<file path="src/rtl/intc_ext_pkg.sv">
// Shared definitions for the intc_ext interrupt controller: CSR register
// offsets within a bank, bank geometry and a bank-count helper.
package intc_ext_pkg;

    localparam int unsigned BANK_WIDTH  = 8;
    localparam logic [4:0]  BANK_STRIDE = 5'd4;

    typedef enum logic [1:0] {
        REG_IE   = 2'd0,
        REG_IP   = 2'd1,
        REG_EDGE = 2'd2,
        REG_POL  = 2'd3
    } reg_ofs_e;

    localparam logic [4:0] OFS_IE   = {3'b000, REG_IE};
    localparam logic [4:0] OFS_IP   = {3'b000, REG_IP};
    localparam logic [4:0] OFS_EDGE = {3'b000, REG_EDGE};
    localparam logic [4:0] OFS_POL  = {3'b000, REG_POL};

    function automatic int unsigned num_banks(input int unsigned n);
        return (n + BANK_WIDTH - 1) / BANK_WIDTH;
    endfunction

endpackage

</file>
<file path="src/rtl/intc_ext_sync_ff.sv">
// sync_ff: per-bit flip-flop chain for bringing asynchronous inputs into the
// clk domain. Synchronous active-high reset to 0; STAGES=0 is a plain wire.
module sync_ff #(
    parameter int unsigned WIDTH  = 1,
    parameter int unsigned STAGES = 2
) (
    input  logic             clk,
    input  logic             rst,
    input  logic [WIDTH-1:0] d_i,
    output logic [WIDTH-1:0] q_o
);

    if (STAGES == 0) begin : g_bypass
        logic unused_clk_rst;
        assign unused_clk_rst = clk ^ rst;
        assign q_o = d_i;
    end else begin : g_chain
        logic [WIDTH-1:0] chain_q [STAGES];

        // shift the input through the chain; reset flushes every stage
        always_ff @(posedge clk) begin
            if (rst) begin
                for (int i = 0; i < int'(STAGES); i++) begin
                    chain_q[i] <= '0;
                end
            end else begin
                chain_q[0] <= d_i;
                for (int i = 1; i < int'(STAGES); i++) begin
                    chain_q[i] <= chain_q[i-1];
                end
            end
        end

        assign q_o = chain_q[STAGES-1];
    end

endmodule

</file>
<file path="src/rtl/intc_ext.sv">
// intc_ext: interrupt controller with up to 16 sources in banks of 8.
// Per-source enable, pending (write-1-to-clear), edge/level mode and
// polarity. The combined irq is either a one-cycle pulse per newly pending
// enabled source or a registered level of any enabled pending source.
module intc_ext
    import intc_ext_pkg::*;
#(
    parameter logic [4:0]  BASE_ADDR   = 5'h0,
    parameter int unsigned NUM_INTS    = 8,
    parameter int unsigned SYNC_STAGES = 2,
    parameter bit          IRQ_LEVEL   = 1'b0
) (
    input  logic                clk,
    input  logic                rst,
    input  logic [4:0]          csr_a,
    input  logic [7:0]          csr_di,
    input  logic                csr_we,
    output logic [7:0]          csr_do,
    input  logic [NUM_INTS-1:0] irqs_in,
    output logic                irq
);

    localparam int unsigned NB = num_banks(NUM_INTS);
    localparam int unsigned W  = NB * BANK_WIDTH;
    // bits at or above NUM_INTS never hold state
    localparam logic [W-1:0] VALID = W'((64'd1 << NUM_INTS) - 64'd1);

    logic [NUM_INTS-1:0] s_sync;
    logic [W-1:0]        s, sd_q, act, ev;
    logic [W-1:0]        ie_f, ip_f, edge_f, pol_f, ie_d_f, ip_d_f;

    logic [7:0] ie_q   [NB];
    logic [7:0] ip_q   [NB];
    logic [7:0] edge_q [NB];
    logic [7:0] pol_q  [NB];
    logic [7:0] ie_d   [NB];
    logic [7:0] ip_d   [NB];
    logic [7:0] edge_d [NB];
    logic [7:0] pol_d  [NB];
    logic [7:0] rd_bank[NB];
    logic [NB-1:0] ie_wr;

    logic irq_q, irq_d;

    sync_ff #(
        .WIDTH (NUM_INTS),
        .STAGES(SYNC_STAGES)
    ) u_sync (
        .clk(clk),
        .rst(rst),
        .d_i(irqs_in),
        .q_o(s_sync)
    );

    assign s = W'(s_sync);

    // flat bit vectors of the banked registers for the per-source logic
    always_comb begin
        ie_f   = '0;
        ip_f   = '0;
        edge_f = '0;
        pol_f  = '0;
        ie_d_f = '0;
        ip_d_f = '0;
        for (int b = 0; b < int'(NB); b++) begin
            ie_f[b*8 +: 8]   = ie_q[b];
            ip_f[b*8 +: 8]   = ip_q[b];
            edge_f[b*8 +: 8] = edge_q[b];
            pol_f[b*8 +: 8]  = pol_q[b];
            ie_d_f[b*8 +: 8] = ie_d[b];
            ip_d_f[b*8 +: 8] = ip_d[b];
        end
    end

    // Current POL qualifies both the present and the delayed sample, so
    // rewriting POL or EDGE alone can never look like an input transition.
    assign act = s ^ pol_f;
    assign ev  = act & (~edge_f | ~(sd_q ^ pol_f)) & VALID;

    for (genvar b = 0; b < int'(NB); b++) begin : g_bank
        localparam logic [4:0] A     = BASE_ADDR + BANK_STRIDE * 5'(b);
        localparam logic [7:0] BMASK = VALID[b*8 +: 8];

        logic hit_ie, hit_ip, hit_edge, hit_pol;

        assign hit_ie   = csr_we && (csr_a == A + OFS_IE);
        assign hit_ip   = csr_we && (csr_a == A + OFS_IP);
        assign hit_edge = csr_we && (csr_a == A + OFS_EDGE);
        assign hit_pol  = csr_we && (csr_a == A + OFS_POL);

        assign ie_wr[b]  = hit_ie;
        assign ie_d[b]   = hit_ie   ? (csr_di & BMASK) : ie_q[b];
        assign edge_d[b] = hit_edge ? (csr_di & BMASK) : edge_q[b];
        assign pol_d[b]  = hit_pol  ? (csr_di & BMASK) : pol_q[b];
        // a new event outranks a same-cycle clear of the same bit
        assign ip_d[b]   = ((ip_q[b] & ~(hit_ip ? csr_di : 8'h00)) | ev[b*8 +: 8]) & BMASK;

        assign rd_bank[b] = (csr_a == A + OFS_IE)   ? ie_q[b]   :
                            (csr_a == A + OFS_IP)   ? ip_q[b]   :
                            (csr_a == A + OFS_EDGE) ? edge_q[b] :
                            (csr_a == A + OFS_POL)  ? pol_q[b]  : 8'h00;
    end

    // read mux: at most one bank matches, unmapped addresses read 0
    always_comb begin
        csr_do = 8'h00;
        for (int b = 0; b < int'(NB); b++) begin
            csr_do = csr_do | rd_bank[b];
        end
    end

    // irq next value: level of enabled pending, or pulse on new enabled work
    always_comb begin
        irq_d = 1'b0;
        if (IRQ_LEVEL) begin
            irq_d = |(ie_d_f & ip_d_f);
        end else begin
            irq_d = (|(ie_f & ev & ~ip_f)) || ((|ie_wr) && (|(ie_d_f & ip_f)));
        end
    end

    // state registers with synchronous reset
    always_ff @(posedge clk) begin
        if (rst) begin
            sd_q  <= '0;
            irq_q <= 1'b0;
            for (int b = 0; b < int'(NB); b++) begin
                ie_q[b]   <= 8'h00;
                ip_q[b]   <= 8'h00;
                edge_q[b] <= 8'h00;
                pol_q[b]  <= 8'h00;
            end
        end else begin
            sd_q  <= s;
            irq_q <= irq_d;
            for (int b = 0; b < int'(NB); b++) begin
                ie_q[b]   <= ie_d[b];
                ip_q[b]   <= ip_d[b];
                edge_q[b] <= edge_d[b];
                pol_q[b]  <= pol_d[b];
            end
        end
    end

    assign irq = irq_q;

endmodule

</file>
<file path="config.mk">
export PLATFORM = asap7
export DESIGN_NAME = intc_ext
export DESIGN_NICKNAME = d
export VERILOG_FILES = /design/src/rtl/intc_ext_pkg.sv /design/src/rtl/intc_ext_sync_ff.sv /design/src/rtl/intc_ext.sv
export SDC_FILE = /design/constraint.sdc
export NUM_CORES = 1
export LEC_CHECK = 0
export BUFFER_PORTS_ARGS = -buffer_cell BUFx3_ASAP7_75t_R
export CAP_MARGIN = 40
export CORE_MARGIN = 1.2
export CORE_UTILIZATION = 49
export CORNER = BC
export DETAILED_ROUTE_END_ITERATION = 10
export PLACE_DENSITY = 0.73
export SLEW_MARGIN = 20
export SYNTH_ARGS = -nofsm -noshare
export SYNTH_HDL_FRONTEND = slang
export SYNTH_SLANG_ARGS = --single-unit
</file>
<file path="constraint.sdc">
# times in ps, capacitances in fF
create_clock -name clk -period 170 [get_ports clk]
set_input_delay 8.5 -clock clk [delete_from_list [all_inputs] [get_ports clk]]
set_output_delay 8.5 -clock clk [all_outputs]
set_load 0.5 [all_outputs]
</file>
<file path="asap7_excerpts/config.mk">
# Some lines of asap7/config.mk
# The design's config.mk overrides what is set with ?=.
export DONT_USE_CELLS          = *x1p*_ASAP7* *xp*_ASAP7*
export DONT_USE_CELLS          += SDF* ICG*
export IO_PLACER_H             ?= M4
export IO_PLACER_V             ?= M5
export MIN_ROUTING_LAYER       ?= M2
export MIN_CLK_ROUTING_LAYER   ?= M4
export MAX_ROUTING_LAYER       ?= M7
</file>
<file path="asap7_excerpts/tech.lef">
# Some lines of asap7/lef/asap7_tech_1x_201209.lef
LAYER M2
  TYPE ROUTING ;
  DIRECTION HORIZONTAL ;
  WIDTH 0.018 ;
  PITCH 0.045 0.036 ;
END M2
LAYER M3
  TYPE ROUTING ;
  DIRECTION VERTICAL ;
  PITCH 0.036 ;
  WIDTH 0.018 ;
END M3
LAYER M4
  TYPE ROUTING ;
  DIRECTION HORIZONTAL ;
  PITCH 0.048 ;
  WIDTH 0.024 ;
END M4
LAYER M5
  TYPE ROUTING ;
  DIRECTION VERTICAL ;
  PITCH 0.048 ;
  WIDTH 0.024 ;
END M5
LAYER M6
  TYPE ROUTING ;
  DIRECTION HORIZONTAL ;
  PITCH 0.064 ;
  WIDTH 0.032 ;
END M6
LAYER M7
  TYPE ROUTING ;
  DIRECTION VERTICAL ;
  PITCH 0.064 ;
  WIDTH 0.032 ;
  TYPE ROUTING ;
  DIRECTION VERTICAL ;
END M7
# Some lines of asap7/lef/asap7sc7p5t_28_R_1x_220121a.lef
SITE asap7sc7p5t
  CLASS CORE ;
  SIZE 0.054 BY 0.270 ;
END asap7sc7p5t
</file>
<file path="asap7_excerpts/setRC.tcl">
# Some lines of asap7/setRC.tcl
# Resistance in kohm and capacitance in fF, per um of wire. Final timing uses extracted values instead.
set_layer_rc -layer M2 -resistance 4.62311E-02 -capacitance 1.84542E-01
set_layer_rc -layer M3 -resistance 3.63251E-02 -capacitance 1.53955E-01
set_layer_rc -layer M4 -resistance 2.03083E-02 -capacitance 1.89434E-01
set_layer_rc -layer M5 -resistance 1.93005E-02 -capacitance 1.71593E-01
set_layer_rc -layer M6 -resistance 1.18619E-02 -capacitance 1.76146E-01
set_layer_rc -layer M7 -resistance 1.25311E-02 -capacitance 1.47030E-01
set_wire_rc -signal -resistance 3.23151E-02 -capacitance 1.73323E-01
set_wire_rc -clock -resistance 5.13971E-02 -capacitance 1.44549E-01
</file>
<file path="asap7_excerpts/cells.lib">
/* Excerpt of the cell library that the flow read, with its values unchanged. Cells: for some kinds
   of gate, the type with the most total area after synthesis of the first run. Some cells of the
   worst setup path after layout of the first run are included. Delay tables are given for some arcs
   of that path, cut to the rows and columns near its slews and loads. Of an arc's conditions, only
   those that set its delay on the path are kept. All files have the units and conditions of the
   first. Other cells, attributes and tables are omitted. */
/* asap7/lib/NLDM/asap7sc7p5t_AO_RVT_FF_nldm_211120.lib.gz */
library (asap7sc7p5t_AO_RVT_FF_nldm_211120) {
  delay_model : table_lookup;
  capacitive_load_unit (1,ff);
  leakage_power_unit : "1pW";
  time_unit : "1ps";
  voltage_unit : "1V";
  nom_temperature : 0;
  nom_voltage : 0.77;
  operating_conditions (PVT_0P77V_0C) {
    process : 1;
    temperature : 0;
    voltage : 0.77;
  }
  lu_table_template (delay_template_7x7_x1) {
    variable_1 : input_net_transition;
    variable_2 : total_output_net_capacitance;
  }
  cell (AO22x2_ASAP7_75t_R) {
    area : 0.1458;
    pin (Y) {
      direction : output;
      function : "(A1 * A2) + (B1 * B2)";
      timing () {
        related_pin : "B1";
        timing_sense : positive_unate;
        timing_type : combinational;
        when : "(!A1 * A2 * B2)";
        cell_fall (delay_template_7x7_x1) {
          index_1 ("5, 10");
          index_2 ("1.44, 2.88");
          values ( \
            "18.8397, 21.364", \
            "20.2553, 22.7792" \
          );
        }
      }
    }
    pin (A1) {
      direction : input;
      capacitance : 0.572704;
    }
    pin (A2) {
      direction : input;
      capacitance : 0.622443;
    }
    pin (B1) {
      direction : input;
      capacitance : 0.609381;
    }
    pin (B2) {
      direction : input;
      capacitance : 0.648766;
    }
  }
}
/* asap7/lib/NLDM/asap7sc7p5t_INVBUF_RVT_FF_nldm_220122.lib.gz */
library (asap7sc7p5t_INVBUF_RVT_FF_nldm_211120) {
  lu_table_template (delay_template_7x7_x1) {
    variable_1 : input_net_transition;
    variable_2 : total_output_net_capacitance;
  }
  cell (INVx1_ASAP7_75t_R) {
    area : 0.04374;
    leakage_power () {
      value : 32.6162;
    }
    pin (Y) {
      direction : output;
      function : "!A";
      timing () {
        related_pin : "A";
        timing_sense : negative_unate;
        timing_type : combinational;
        cell_fall (delay_template_7x7_x1) {
          index_1 ("10, 20, 40");
          index_2 ("0.72, 1.44, 2.88");
          values ( \
            "5.91043, 7.93671, 11.3697", \
            "7.4414, 10.1602, 14.3589", \
            "9.35102, 13.0167, 18.6943" \
          );
        }
      }
    }
    pin (A) {
      direction : input;
      capacitance : 0.683716;
    }
  }
}
/* asap7/lib/NLDM/asap7sc7p5t_OA_RVT_FF_nldm_211120.lib.gz */
library (asap7sc7p5t_OA_RVT_FF_nldm_211120) {
  lu_table_template (delay_template_7x7_x1) {
    variable_1 : input_net_transition;
    variable_2 : total_output_net_capacitance;
  }
  cell (OA211x2_ASAP7_75t_R) {
    area : 0.11664;
    leakage_power () {
      value : 109.87;
    }
    pin (Y) {
      direction : output;
      function : "(A1 * B * C) + (A2 * B * C)";
      timing () {
        related_pin : "A1";
        timing_sense : positive_unate;
        timing_type : combinational;
        cell_fall (delay_template_7x7_x1) {
          index_1 ("10, 20");
          index_2 ("1.44, 2.88, 5.76");
          values ( \
            "23.382, 26.1797, 30.7215", \
            "25.5373, 28.3181, 32.8476" \
          );
        }
      }
      timing () {
        related_pin : "C";
        timing_sense : positive_unate;
        timing_type : combinational;
        when : "(A1 * A2 * B)";
        cell_fall (delay_template_7x7_x1) {
          index_1 ("5, 10");
          index_2 ("1.44, 2.88");
          values ( \
            "27.1437, 30.0481", \
            "28.6706, 31.5883" \
          );
        }
      }
    }
    pin (A1) {
      direction : input;
      capacitance : 0.541166;
    }
    pin (A2) {
      direction : input;
      capacitance : 0.570419;
    }
    pin (B) {
      direction : input;
      capacitance : 0.437017;
    }
    pin (C) {
      direction : input;
      capacitance : 0.447261;
    }
  }
}
/* asap7/lib/NLDM/asap7sc7p5t_SIMPLE_RVT_FF_nldm_211120.lib.gz */
library (asap7sc7p5t_SIMPLE_RVT_FF_nldm_250407) {
  lu_table_template (delay_template_7x7) {
    variable_1 : input_net_transition;
    variable_2 : total_output_net_capacitance;
  }
  cell (OR4x1_ASAP7_75t_R) {
    area : 0.10206;
    pin (Y) {
      direction : output;
      function : "(A) + (B) + (C) + (D)";
      timing () {
        related_pin : "A";
        timing_sense : positive_unate;
        timing_type : combinational;
        cell_fall (delay_template_7x7) {
          index_1 ("5, 10, 20");
          index_2 ("0.72, 1.44, 2.88");
          values ( \
            "21.6998, 24.5747, 29.284", \
            "22.7491, 25.6279, 30.3266", \
            "25.4538, 28.3186, 33.0125" \
          );
        }
      }
      timing () {
        related_pin : "D";
        timing_sense : positive_unate;
        timing_type : combinational;
        cell_fall (delay_template_7x7) {
          index_1 ("5, 10, 20");
          index_2 ("0.72, 1.44");
          values ( \
            "25.4774, 28.3551", \
            "26.2724, 29.148", \
            "27.7786, 30.6621" \
          );
        }
      }
    }
    pin (A) {
      direction : input;
      capacitance : 0.65693;
    }
    pin (B) {
      direction : input;
      capacitance : 0.613645;
    }
    pin (C) {
      direction : input;
      capacitance : 0.612334;
    }
    pin (D) {
      direction : input;
      capacitance : 0.630443;
    }
  }
}
/* asap7/lib/NLDM/asap7sc7p5t_SEQ_RVT_FF_nldm_220123.lib */
library (asap7sc7p5t_SEQ_RVT_FF_nldm_220123) {
  lu_table_template (delay_template_7x7) {
    variable_1 : input_net_transition;
    variable_2 : total_output_net_capacitance;
  }
  cell (DFFHQNx1_ASAP7_75t_R) {
    area : 0.2916;
    leakage_power () {
      value : 150.698;
    }
    pin (QN) {
      direction : output;
      function : "IQN";
      timing () {
        related_pin : "CLK";
        timing_sense : non_unate;
        timing_type : rising_edge;
        cell_rise (delay_template_7x7) {
          index_1 ("20, 40, 80");
          index_2 ("1.44, 2.88, 5.76");
          values ( \
            "41.225, 46.6707, 55.7888", \
            "44.9369, 50.3807, 59.4977", \
            "49.7606, 55.2055, 64.3239" \
          );
        }
      }
    }
    pin (CLK) {
      direction : input;
      capacitance : 0.52201;
    }
    pin (D) {
      direction : input;
      capacitance : 0.62135;
    }
    ff (IQN,IQNN) {
      clocked_on : "CLK";
      next_state : "!D";
    }
  }
}
</file>
======== Cells and area after synthesis of the first run, for the excerpt's cell types ========
instances and area
  library cell                   count  total area (sq um)
  DFFHQNx1                       57     16.621
  OA211x2                        44     5.132
  INVx1                          50     2.187
  OR4x1                          5      0.510
  AO22x2                         1      0.146
  types not in the excerpt (21)  135    13.414
  all cells                      292    38.010

======== Worst setup path after layout of the first run, arc by arc ========
Loads are pin plus wire capacitance. Wire resistance can move a delay away from a plain table lookup.
start of the path
  path type ............................... register to register
  clock arrival at the launching flip-flop .. 43.5 ps
arc by arc
  library cell  pins       edges         wire delay to the input (ps)  slew at the input (ps)  fanout  load capacitance (fF)  cell delay (ps)
  DFFHQNx1      CLK to QN  rise to rise  0.0                           21.0                    3       2.12                   43.9
  INVx1         A to Y     rise to fall  0.1                           21.6                    1       0.66                   7.3
  OA211x2       C to Y     fall to fall  0.1                           8.5                     2       1.79                   28.8
  OA211x2       A1 to Y    fall to fall  0.3                           12.2                    1       0.78                   22.6
  OR4x1         D to Y     fall to fall  0.1                           9.4                     1       1.11                   27.7
  OR4x1         A to Y     fall to fall  0.2                           12.0                    1       0.65                   23.0
  AO22x2        B1 to Y    fall to fall  0.0                           9.4                     1       0.70                   18.8
at the end point
  arrival ................................. 216.5 ps
  required time ........................... 213.5 ps
  setup slack ............................. -3.0 ps

==> out/results.env, run 1 <==
STATUS='finished with violations'
FAILING_CHECKS='setup timing'
DIE_H_UM=11.2
CORE_UM2=75.6
YS_ASYNC_SR_FRACTION=0
WORSTMARGINPINSLEW_PS=71.7
CTS_MAX_PATH_BUFFERS=2
ANTENNA_CELL_COUNT=0
GLOBALPLACE.CONGESTION=0.554
SYNTH.MOST_COMMON_CELL='DFFHQNx1'
PLACE.PORT_BUFFERS=32
SLEW_VIOL_FINAL=0
HPWLAFTERDP_UM=506
TIMING.FINAL.CRIT_SHARE=1.02
WORSTREG2REGSTART='u_sync.g_chain.chain_q[0][11]$_SDFF_PP0_'
YOSYS-TOP-CELLS-AREA='DFFHQNx1, OA211x2, INVx1, NOR2x1, NAND2x1'
FINAL_ANTENNA_NET_COUNT=0
WORSTSETUPENDPOINTTYPE='register'
GRT_PASS1_WL_UM=1260
CRIT_ARRIVAL_PS=216
MINIMUM_SETUP_SLACK_IN_THE_FINAL_DESIGN_PS=-2.98
M4ROUTEDLENGTH_UM=83
TRITONCTS='done'
TIMING.SETUP.CRITICAL_PATH_CLASS='register to register'
SYNTH.DISTINCT_CELLS=26
GRT_SETUP_UNREPAIRED='true'
FINAL_WORST_CLOCK_SKEW_PS=4.05
YOSYSSEQAREASHARE=0.437
SYNTH_SEQ_CELLS=57
CRIT-REG2REG-CAPTURE='irq$_SDFF_PP0_'
TIMING.CRITICAL_PATH.FROM_TYPE='register'
PLACE_WS_PS=-15.8
WORSTSKEWPAIRLATENCY_PS=44
YS_WARN_COUNT=1
NUMCTSBUFFERS=9
MAX_FREQ_MHz=5780
ROUTE.DETAILED.VIAS_PER_INST=6.38
SYNTHCELLS=292
CRIT_PATH_TOP_DELAY_CELL='DFFHQNx1'
TOTAL_DIE_AREA_UM2=126
GRT_MAX_DEGREE=24
SLEW_HEADROOM=0.776
WORST_HOLD_PATH.ENDPOINT='sd_q[2]$_SDFF_PP0_'
HOLD_CLASS='input pin to register'
CLOCK_TREE.HTREE_LEVEL_COUNT=3
SYNTHFLOPTYPE='DFFHQNx1'
VIOLATION_COUNT_AFTER_THE_FIRST_DETAILED_ROUTING_ITERATION=75
CTS_NUM_SINKS=57
DR.MAX_LAYER_USED='M5'
FLOW.AREA_GROWTH_FROM_SYNTHESIS_PCT=32.1
GRTUSAGETOTAL=0.0786
INITIAL_UTILIZATION=0.503
SYN_NETS=316
POSTLAYOUTCOREUTIL=0.664
DRT_PRE_ANTENNA_ITERS=4
SYNTH_TOP_CELLS_BY_COUNT='DFFHQNx1, INVx1, OA211x2, NOR2x1, NAND2x1'
CAP_VIOLATIONS=0
VDD_DROP_MAX_mV=5.22
NETLIST.AREA_LEADER.SHARE=0.437
WL_PER_CELL_UM=1.62
SYNTH_CELL_AREA_UM2=38.0
NUMBER_OF_CELL_INSTANCES_ON_THE_WORST_REGISTER_TO_REGISTER_PATH=6
REG2REG_SETUP_SLACK_PS=-3
SYN_AVG_CELL_AREA_UM2=0.130
NUMBER_OF_CELL_ROWS=32
FINAL_PERIOD_MINUS_WORST_SETUP_SLACK_PS=173
DESIGN.PORTCOUNT=33
CRITPATHREQUIREDTIME_PS=213
POWER_DENSITY_nW_PER_UM2=21500
ROUTE.VIAS.TOTAL=3032
GRT_OVERFLOW=0
DRC=0
FINAL_NETS=430
CLOCK_PIN_SLEW_ON_THE_WORST_SETUP_AND_HOLD_PATHS_PS=22
WORST_PATH_LARGEST_CELL_DELAY_PS=44
PATH_CELLS='INVx1, OA211x2, OA211x2, OR4x1, OR4x1, AO22x2'
MIN-DELAY-START='rst'
LEAKAGEPOWER_nW=34.7
DIE_X_UM=11.2
DRIVE_ABOVE_1_SHARE=0.545
WL_M3_UM=365
GRT_PASS1_VIAS=2878
FILLCELLCOUNT=410
ROUTE.LAYER.M2.WL_UM=299
YOSYS.AREA.TOP_TYPE='DFFHQNx1'
FINAL_HOLD_VIOL_COUNT=0
TOTALWIRELENGTH_UM=768
SETUP_VIOL=3
CRITICAL_PATH.MAX_FANOUT=3
HOLD_PATH_DEPTH=3
CTS_ROOT_BUFFER='BUFx2'
SETUP_TOTAL_NEGATIVE_SLACK_PS=-4.96
-- timing repair --
action                                 4_1_cts  5_1_grt
endpoints found under the hold margin       36        0
hold buffers                                41        0
gates cloned                                 0        0
setup endpoints to repair                    9        8
resized for setup                            1        2
setup buffers                               11        1
pin swaps                                    3        6
-- area by class of cell --
cell class,instances,area (µm²),area share
tap,64,1.87,0.0372
inverter,50,2.23,0.0444
timing repair buffer,117,9.64,0.192
sequential,57,16.6,0.331
multi-input combinational,171,18.1,0.361
clock buffer,16,1.74,0.0346
-- worst max path at each step --
stage                                                  start              to  slack [ps]  cells past startpoint
floorplan                           pol_q[0][3]$_SDFFE_PP0P_  irq$_SDFF_PP0_          -1                      6
global placement                                    csr_a[3]  irq$_SDFF_PP0_         -14                      8
detailed placement                                  csr_a[3]  irq$_SDFF_PP0_         -16                      8
CTS                 u_sync.g_chain.chain_q[0][14]$_SDFF_PP0_  irq$_SDFF_PP0_          -3                      6
global route                        pol_q[0][6]$_SDFFE_PP0P_       csr_do[6]          -8                      5
finish              u_sync.g_chain.chain_q[0][11]$_SDFF_PP0_  irq$_SDFF_PP0_          -3                      6
-- cells by family (layout without fill, tap and decap cells) --
logic type / count (synthesis) / after routing / share of synthesized area
simple gates: 79 / 79 / 0.187
flops: 57 / 57 / 0.437
buf+inv: 64 / 183 / 0.0863
compound gates: 90 / 90 / 0.281
xor+xnor: 2 / 2 / 0.00844
-- report_power, final --
part	switching, W	leakage [nW]	total [W]	internal [W]
Combinational	0.0000568	24.1	0.000135	0.0000785
Sequential	0.0000107	9.31	0.000530	0.000520
Clock	0.000183	1.34	0.000414	0.000231
-- flip-flops by register name (all words and copies together) (netlist names) --
signal and cells:
edge_q 8, pol_q 8, ip_q 8, irq 1, ie_q 8, u_sync.g_chain.chain_q 16
sd_q 8
-- critical path, delay by kind of cell (launching register included) --
family                 cells  cell delay, ps
AO/OA/AOI/OAI              3              70
buffers and inverters      1               7
AND/OR/NAND/NOR            2              51
flip-flops                 1              44
-- layout by cell type, fill, tap and decap left out, drive strengths merged --
cell type,instances
NAND2,19
AND3,1
OA21,9
AOI211,1
OR3,8
OA211,44
INV,50
OR2,6
OA222,6
AO33,1
DFFHQN,57
AO21,13
AND2,15
NOR2,23
BUF,133
AO221,2
AOI21,9
NOR3,1
AO22,4
OR4,5
AND4,1
AO31,1
XOR2,2
-- stage by stage --
| stage | hold slack (ps) | instances | power (W) | cell area (µm²) |
|---|---|---|---|---|
| after floorplan | 10.7 | 292 | 0.000618 | 38.0 |
| after global placement | 21.4 | 406 | 0.000656 | 44.4 |
| after CTS | 0.998 | 474 | 0.00108 | 50.1 |
| after detailed placement | 21.6 | 406 | 0.000657 | 44.4 |
| final | 0.344 | 475 | 0.00108 | 50.2 |
| after global routing | 0.854 | 475 | 0.00111 | 50.2 |
-- per-layer routing --
metal / up-vias / GRT usage
M1: 1230 / -
M2: 1621 / 0.174
M3: 158 / 0.157
M4: 23 / 0.0313
M5: 0 / 0.0201
M6: 0 / 0
M7: - / 0
Note: power is estimated with default switching activity, not from simulation.
==> run 2, diff against run 1 <==
--- a/config.mk
+++ b/config.mk
@@ -7,12 +7,14 @@
 export LEC_CHECK = 0
 export BUFFER_PORTS_ARGS = -buffer_cell BUFx3_ASAP7_75t_R
 export CAP_MARGIN = 40
+export CORE_ASPECT_RATIO = 1.4
 export CORE_MARGIN = 1.2
-export CORE_UTILIZATION = 49
+export CORE_UTILIZATION = 53
 export CORNER = BC
 export DETAILED_ROUTE_END_ITERATION = 10
-export PLACE_DENSITY = 0.73
+export PLACE_DENSITY = 0.78
 export SLEW_MARGIN = 20
 export SYNTH_ARGS = -nofsm -noshare
 export SYNTH_HDL_FRONTEND = slang
 export SYNTH_SLANG_ARGS = --single-unit
+export TNS_END_PERCENT = 30
==> out/results.env, run 2 (same netlist as run 1, synthesis figures left out) <==
STATUS='finished with violations'
FAILING_CHECKS='setup timing'
REGISTERS.TOP_BY_FF_COUNT='u_sync.g_chain.chain_q'
FINAL_PERIOD_MINUS_WORST_SETUP_SLACK_PS=175
TIMING.FINAL.CRIT_SHARE=1.03
INTPOWER_W=0.000715
WL_M3_UM=377
INITIAL_UTILIZATION=0.553
M4ROUTEDLENGTH_UM=70
DRT_PRE_ANTENNA_ITERS=4
DESIGN_POWER_TOTAL_W=0.000953
CLOCK_TREE.HTREE_LEVEL_COUNT=3
ROUTE.LAYER.M2.WL_UM=275
WORSTSETUPENDPOINTTYPE='register'
MIN-DELAY-START='csr_di[6]'
TIMING.CRITICAL_PATH.FROM_TYPE='register'
GRT_MAX_DEGREE=28
HPWLAFTERDP_UM=516
TRITONCTS='done'
ROUTE.DETAILED.VIAS_PER_INST=6.19
WORST-PATH-BUF-INV=1
CORE_UM2=68.8
GRT_SETUP_UNREPAIRED='true'
CRITPATHREQUIREDTIME_PS=213
DRC=0
WORSTMARGINPINSLEW_PS=71.4
P_SW_W=0.000237
WL_PER_CELL_UM=1.62
POWER_DENSITY_nW_PER_UM2=19400
WORSTSKEWPAIRLATENCY_PS=44
DESIGN.PORTCOUNT=33
POWER.SHARE.SEQUENTIAL=0.559
SLEW_HEADROOM=0.777
TOTAL_DIE_AREA_UM2=119
SLEW_VIOL_FINAL=0
DIE_X_UM=9.56
DIE_H_UM=12.4
GRT_PASS1_WL_UM=1260
DRIVE_ABOVE_1_SHARE=0.531
HOLD_CLASS='input pin to register'
SW_FRAC_OF_TOTAL=0.249
CP_TOP_FAMILY='compound AO/OA/AOI/OAI gates'
FINAL_NETS=423
NUMBER_OF_CELL_INSTANCES_ON_THE_WORST_REGISTER_TO_REGISTER_PATH=6
PLACE.PORT_BUFFERS=32
FINAL_WORST_CLOCK_SKEW_PS=2.78
PATH_CELLS='INVx1, OA211x2, OA211x2, OR4x1, OR4x1, AO22x2'
GRTUSAGETOTAL=0.0862
PLACE_WS_PS=-15.3
SETUP_TOTAL_NEGATIVE_SLACK_PS=-9.70
CRIT-REG2REG-CAPTURE='irq$_SDFF_PP0_'
FLOW.AREA_GROWTH_FROM_SYNTHESIS_PCT=29.3
FINAL_ANTENNA_NET_COUNT=0
DR.MAX_LAYER_USED='M5'
SETUP_VIOL=5
WORST_HOLD_PATH.ENDPOINT='pol_q[0][6]$_SDFFE_PP0P_'
POST_LAYOUT_NONFILLER_INSTANCES=473
CAP_VIOLATIONS=0
COMB_POWER_SHARE=0.137
VDD_DROP_MAX_mV=5.05
LARGEST_REG_FLOPS=16
CTS_ROOT_BUFFER='BUFx2'
POWER.SHARE.CLOCK=0.304
MOSTFREQUENTLAYOUTCELLS='BUFx3, DFFHQNx1, BUFx2, INVx1, OA211x2'
NUMBER_OF_CELL_ROWS=36
LEAKAGEPOWER_nW=33.0
GRT_OVERFLOW=0
WORST_PATH_LARGEST_CELL_DELAY_PS=44
CTS_MAX_PATH_BUFFERS=2
ANTENNA_CELL_COUNT=0
CRIT_ARRIVAL_PS=218
MINIMUM_SETUP_SLACK_IN_THE_FINAL_DESIGN_PS=-5.17
HOLD_PATH_DEPTH=5
CTS_NUM_SINKS=57
GRT_PASS1_VIAS=2903
WORSTREG2REGSTART='pol_q[0][3]$_SDFFE_PP0P_'
CRIT_PATH_TOP_DELAY_CELL='DFFHQNx1'
GLOBALPLACE.CONGESTION=0.551
TIMING.SETUP.CRITICAL_PATH_CLASS='register to register'
CRITICAL_PATH.MAX_FANOUT=3
MAX_FREQ_MHz=5710
CLOCK_PIN_SLEW_ON_THE_WORST_SETUP_AND_HOLD_PATHS_PS=20
ROUTE.VIAS.TOTAL=2930
FINAL_HOLD_VIOL_COUNT=0
TOTALWIRELENGTH_UM=767
NUMCTSBUFFERS=9
VIOLATION_COUNT_AFTER_THE_FIRST_DETAILED_ROUTING_ITERATION=74
POST-PLACE-CELLS=412
REG2REG_SETUP_SLACK_PS=-5
LAYOUT.CELLS.MOST_COMMON='BUFx3'
-- run 2: changes by cell type in the layout (fill, tap and decap cells not counted), sizes merged --
cell  change
BUF      -10
-- run 2: worst min-delay path, cell delays in order --
cell and delay (ps):
BUFx2 11, BUFx3 12, BUFx2 16, NOR2x1 9
AOI211x1 7
-- run 2: area by class of cell --
cell class                      count  area (µm²)
Sequential cell                    57        16.6
Timing Repair Buffer              110        9.03
Inverter                           50        2.22
Tap cell                           72        2.10
Fill cell                         371        19.6
Clock buffer                       13        1.08
Multi-Input combinational cell    171        18.1
-- run 2: per-layer routing --
metal	track usage	up-vias
M1	-	1213
M2	0.173	1548
M3	0.177	128
M4	0.0270	41
M5	0.0439	0
M6	0	0
M7	0	-
-- run 2: worst max-delay path by stage --
stage / startpoint / endpoint / slack [ps] / cells after the start
after floorplan: pol_q[0][3]$_SDFFE_PP0P_ / irq$_SDFF_PP0_ / -1 / 6
after global placement: csr_a[3] / irq$_SDFF_PP0_ / -13 / 7
after detailed placement: csr_a[3] / irq$_SDFF_PP0_ / -15 / 7
after CTS: ip_q[0][7]$_SDFF_PP0_ / csr_do[7] / -7 / 5
after global routing: pol_q[0][3]$_SDFFE_PP0P_ / irq$_SDFF_PP0_ / -10 / 6
final: pol_q[0][3]$_SDFFE_PP0P_ / irq$_SDFF_PP0_ / -5 / 6
-- run 2: power groups by stage --
| stage | Sequential [W] | Combinational [W] | Clock, W |
|---|---|---|---|
| 3_5_place_dp | 0.000552 | 0.000105 | 0 |
| 6_report | 0.000532 | 0.000131 | 0.000290 |
| 5_1_grt | 0.000533 | 0.000136 | 0.000310 |
| 4_1_cts | 0.000533 | 0.000129 | 0.000294 |
| 3_3_place_gp | 0.000552 | 0.000103 | 0 |
| 2_1_floorplan | 0.000551 | 0.0000672 | 0 |
-- run 2: timing repair --
action	CTS	global route
hold buffers	44	1
cloned	0	0
setup buffers	2	1
gates resized for setup	1	1
pin swaps	10	1
hold endpoints to repair	43	1
setup endpoints to repair	9	9
-- run 2: metrics by stage --
stage / cell area, µm² / hold WS (ps) / util
after floorplan: 38.0 / 10.7 / -
after global placement: 44.5 / 21.4 / 0.647
after detailed placement: 44.5 / 21.6 / 0.647
after CTS: 49.0 / 1.18 / 0.712
after global routing: 49.1 / 4.49 / 0.715
final: 49.1 / 7.19 / 0.715
==> run 3, diff against run 2 <==
--- a/config.mk
+++ b/config.mk
@@ -8,7 +8,7 @@
 export BUFFER_PORTS_ARGS = -buffer_cell BUFx3_ASAP7_75t_R
 export CAP_MARGIN = 40
 export CORE_ASPECT_RATIO = 1.4
-export CORE_MARGIN = 1.2
+export CORE_MARGIN = 2.5
 export CORE_UTILIZATION = 53
 export CORNER = BC
 export DETAILED_ROUTE_END_ITERATION = 10
==> out/results.env, run 3 (same netlist as run 1, synthesis figures left out) <==
STATUS='finished with violations'
FAILING_CHECKS='setup timing'
CRITICAL_PATH.MAX_FANOUT=3
TIMING.SETUP.CRITICAL_PATH_CLASS='register to register'
MOSTFREQUENTLAYOUTCELLS='BUFx3, BUFx2, DFFHQNx1, INVx1, OA211x2'
DESIGN.PORTCOUNT=33
LAYOUT.CELLS.MOST_COMMON='BUFx3'
AREA.SEQUENTIAL_UM2=16.6
CTS_MAX_PATH_BUFFERS=2
TOTAL_DIE_AREA_UM2=183
WL_PER_CELL_UM=1.70
CAP_VIOLATIONS=0
GRT_PASS1_VIAS=2925
SETUP_VIOL=8
COMB_POWER_SHARE=0.130
WORSTSETUPENDPOINTTYPE='register'
DRC=0
P_SW_W=0.000252
NUMCTSBUFFERS=9
MINIMUM_SETUP_SLACK_IN_THE_FINAL_DESIGN_PS=-3.98
TIMING.CRITICAL_PATH.FROM_TYPE='register'
GRT_OVERFLOW=0
ROUTE.DETAILED.VIAS_PER_INST=6.31
VDD_DROP_MAX_mV=4.44
CLOCK_PIN_SLEW_ON_THE_WORST_SETUP_AND_HOLD_PATHS_PS=21
GRT_PASS1_WL_UM=1310
POWER.SHARE.CLOCK=0.348
REGISTERS.TOP_BY_FF_COUNT='u_sync.g_chain.chain_q'
FINAL_NETS=424
LEAKAGEPOWER_nW=33.3
ROUTE.VIAS.TOTAL=3012
POWER_DENSITY_nW_PER_UM2=20500
PLACE.PORT_BUFFERS=32
GLOBALPLACE.CONGESTION=0.540
DIE_H_UM=15.0
NUMBER_OF_CELL_ROWS=36
FILLCELLCOUNT=389
TRITONCTS='done'
DRT_PRE_ANTENNA_ITERS=4
FINALINSTANCEAREA_UM2=49.6
HOLD_CLASS='input pin to register'
LARGEST_REG_FLOPS=16
FINAL_PERIOD_MINUS_WORST_SETUP_SLACK_PS=174
TIMING.FINAL.CRIT_SHARE=1.02
GRT_MAX_DEGREE=25
SLEW_VIOL_FINAL=0
MULTIINPUTGATEAREA_UM2=18.1
CTS_NUM_SINKS=57
CTS_ROOT_BUFFER='BUFx2'
DESIGN_POWER_TOTAL_W=0.00102
WORSTSKEWPAIRLATENCY_PS=44
TOTALWIRELENGTH_UM=812
FINAL_ANTENNA_NET_COUNT=0
DETAILED_PLACE.AREA_UM2=44.4
DRIVE_ABOVE_1_SHARE=0.536
WORSTMARGINPINSLEW_PS=74.6
SW_FRAC_OF_TOTAL=0.248
GRT_SETUP_UNREPAIRED='true'
HPWLAFTERDP_UM=549
GRTUSAGETOTAL=0.0552
SLEW_HEADROOM=0.767
CLOCK_TREE.HTREE_LEVEL_COUNT=3
MAX_FREQ_MHz=5750
CORE_UM2=68.8
ANTENNA_CELL_COUNT=0
CRITPATHREQUIREDTIME_PS=215
VIOLATION_COUNT_AFTER_THE_FIRST_DETAILED_ROUTING_ITERATION=100
POWER.SHARE.SEQUENTIAL=0.522
CRIT_ARRIVAL_PS=219
FINAL_WORST_CLOCK_SKEW_PS=2.86
INTPOWER_W=0.000766
INITIAL_UTILIZATION=0.553
FINAL_HOLD_VIOL_COUNT=0
DIE_X_UM=12.2
FLOW.AREA_GROWTH_FROM_SYNTHESIS_PCT=30.5
run 3: cell count changes in the layout (fill, tap and decap cells not counted):
cell,change
BUFx12,+1
BUFx2,+2
INVx3,+1
run 3: final cells by class:
cell class / instances / area share
Clock buffer: 15 / 0.0279
Sequential cell: 57 / 0.335
Timing Repair Buffer: 111 / 0.183
Tap cell: 72 / 0.0423
Inverter: 50 / 0.0447
Clock inverter: 1 / 0.00147
Multi-Input combinational cell: 171 / 0.365
run 3: timing repair:
item,CTS,global route
setup buffers,2,2
resized for setup,0,2
setup endpoints to repair,9,9
pin swaps,12,1
endpoints found under the hold margin,42,1
hold buffers,45,1
run 3: power groups by stage:
stage | Clock [W] | Sequential, W | Combinational, W
6_report | 0.000354 | 0.000532 | 0.000132
5_1_grt | 0.000370 | 0.000532 | 0.000138
4_1_cts | 0.000356 | 0.000532 | 0.000129
3_5_place_dp | 0 | 0.000552 | 0.000104
3_3_place_gp | 0 | 0.000552 | 0.000103
2_1_floorplan | 0 | 0.000551 | 0.0000672
run 3: worst max-delay path, stage by stage, from the launching register on:
cell      delay (ps)
DFFHQNx1          45
INVx1              7
OA211x2           28
OA211x2           23
OR4x1             28
OR4x1             24
AO22x2            19
run 3: path summary, 6_finish.rpt:
path	start	end	slack, ps	cells after the start
max	pol_q[0][3]$_SDFFE_PP0P_	irq$_SDFF_PP0_	-4	6
min	csr_di[6]	pol_q[0][6]$_SDFFE_PP0P_	7	5
max reg2reg	pol_q[0][3]$_SDFFE_PP0P_	irq$_SDFF_PP0_	-4	6
min reg2reg	u_sync.g_chain.chain_q[0][4]$_SDFF_PP0_	u_sync.g_chain.chain_q[0][12]$_SDFF_PP0_	31	1
run 3: per-layer routing:
metal  wire length, µm  up-vias  global-route usage
M2                 280     1575               0.110
M4                  98       40              0.0190
M6                   0        0                   0
M3                 387      179               0.109
M5                  46        0              0.0320
M7                   0        -                   0
M1                   -     1218                   -
run 3: through the flow:
step | setup WS [ps] | TNS, ps | utilization | hold WS [ps] | cells
6_report | -3.98 | -18.3 | 0.721 | 6.90 | 477
3_5_place_dp | -15.1 | -15.1 | 0.646 | 21.6 | 411
2_1_floorplan | -1.02 | -1.02 | - | 10.7 | 292
5_1_grt | -10.5 | -75.8 | 0.721 | 5.77 | 477
4_1_cts | -6.72 | -31.7 | 0.717 | 0.560 | 474
3_3_place_gp | -13.5 | -13.5 | 0.646 | 21.5 | 411
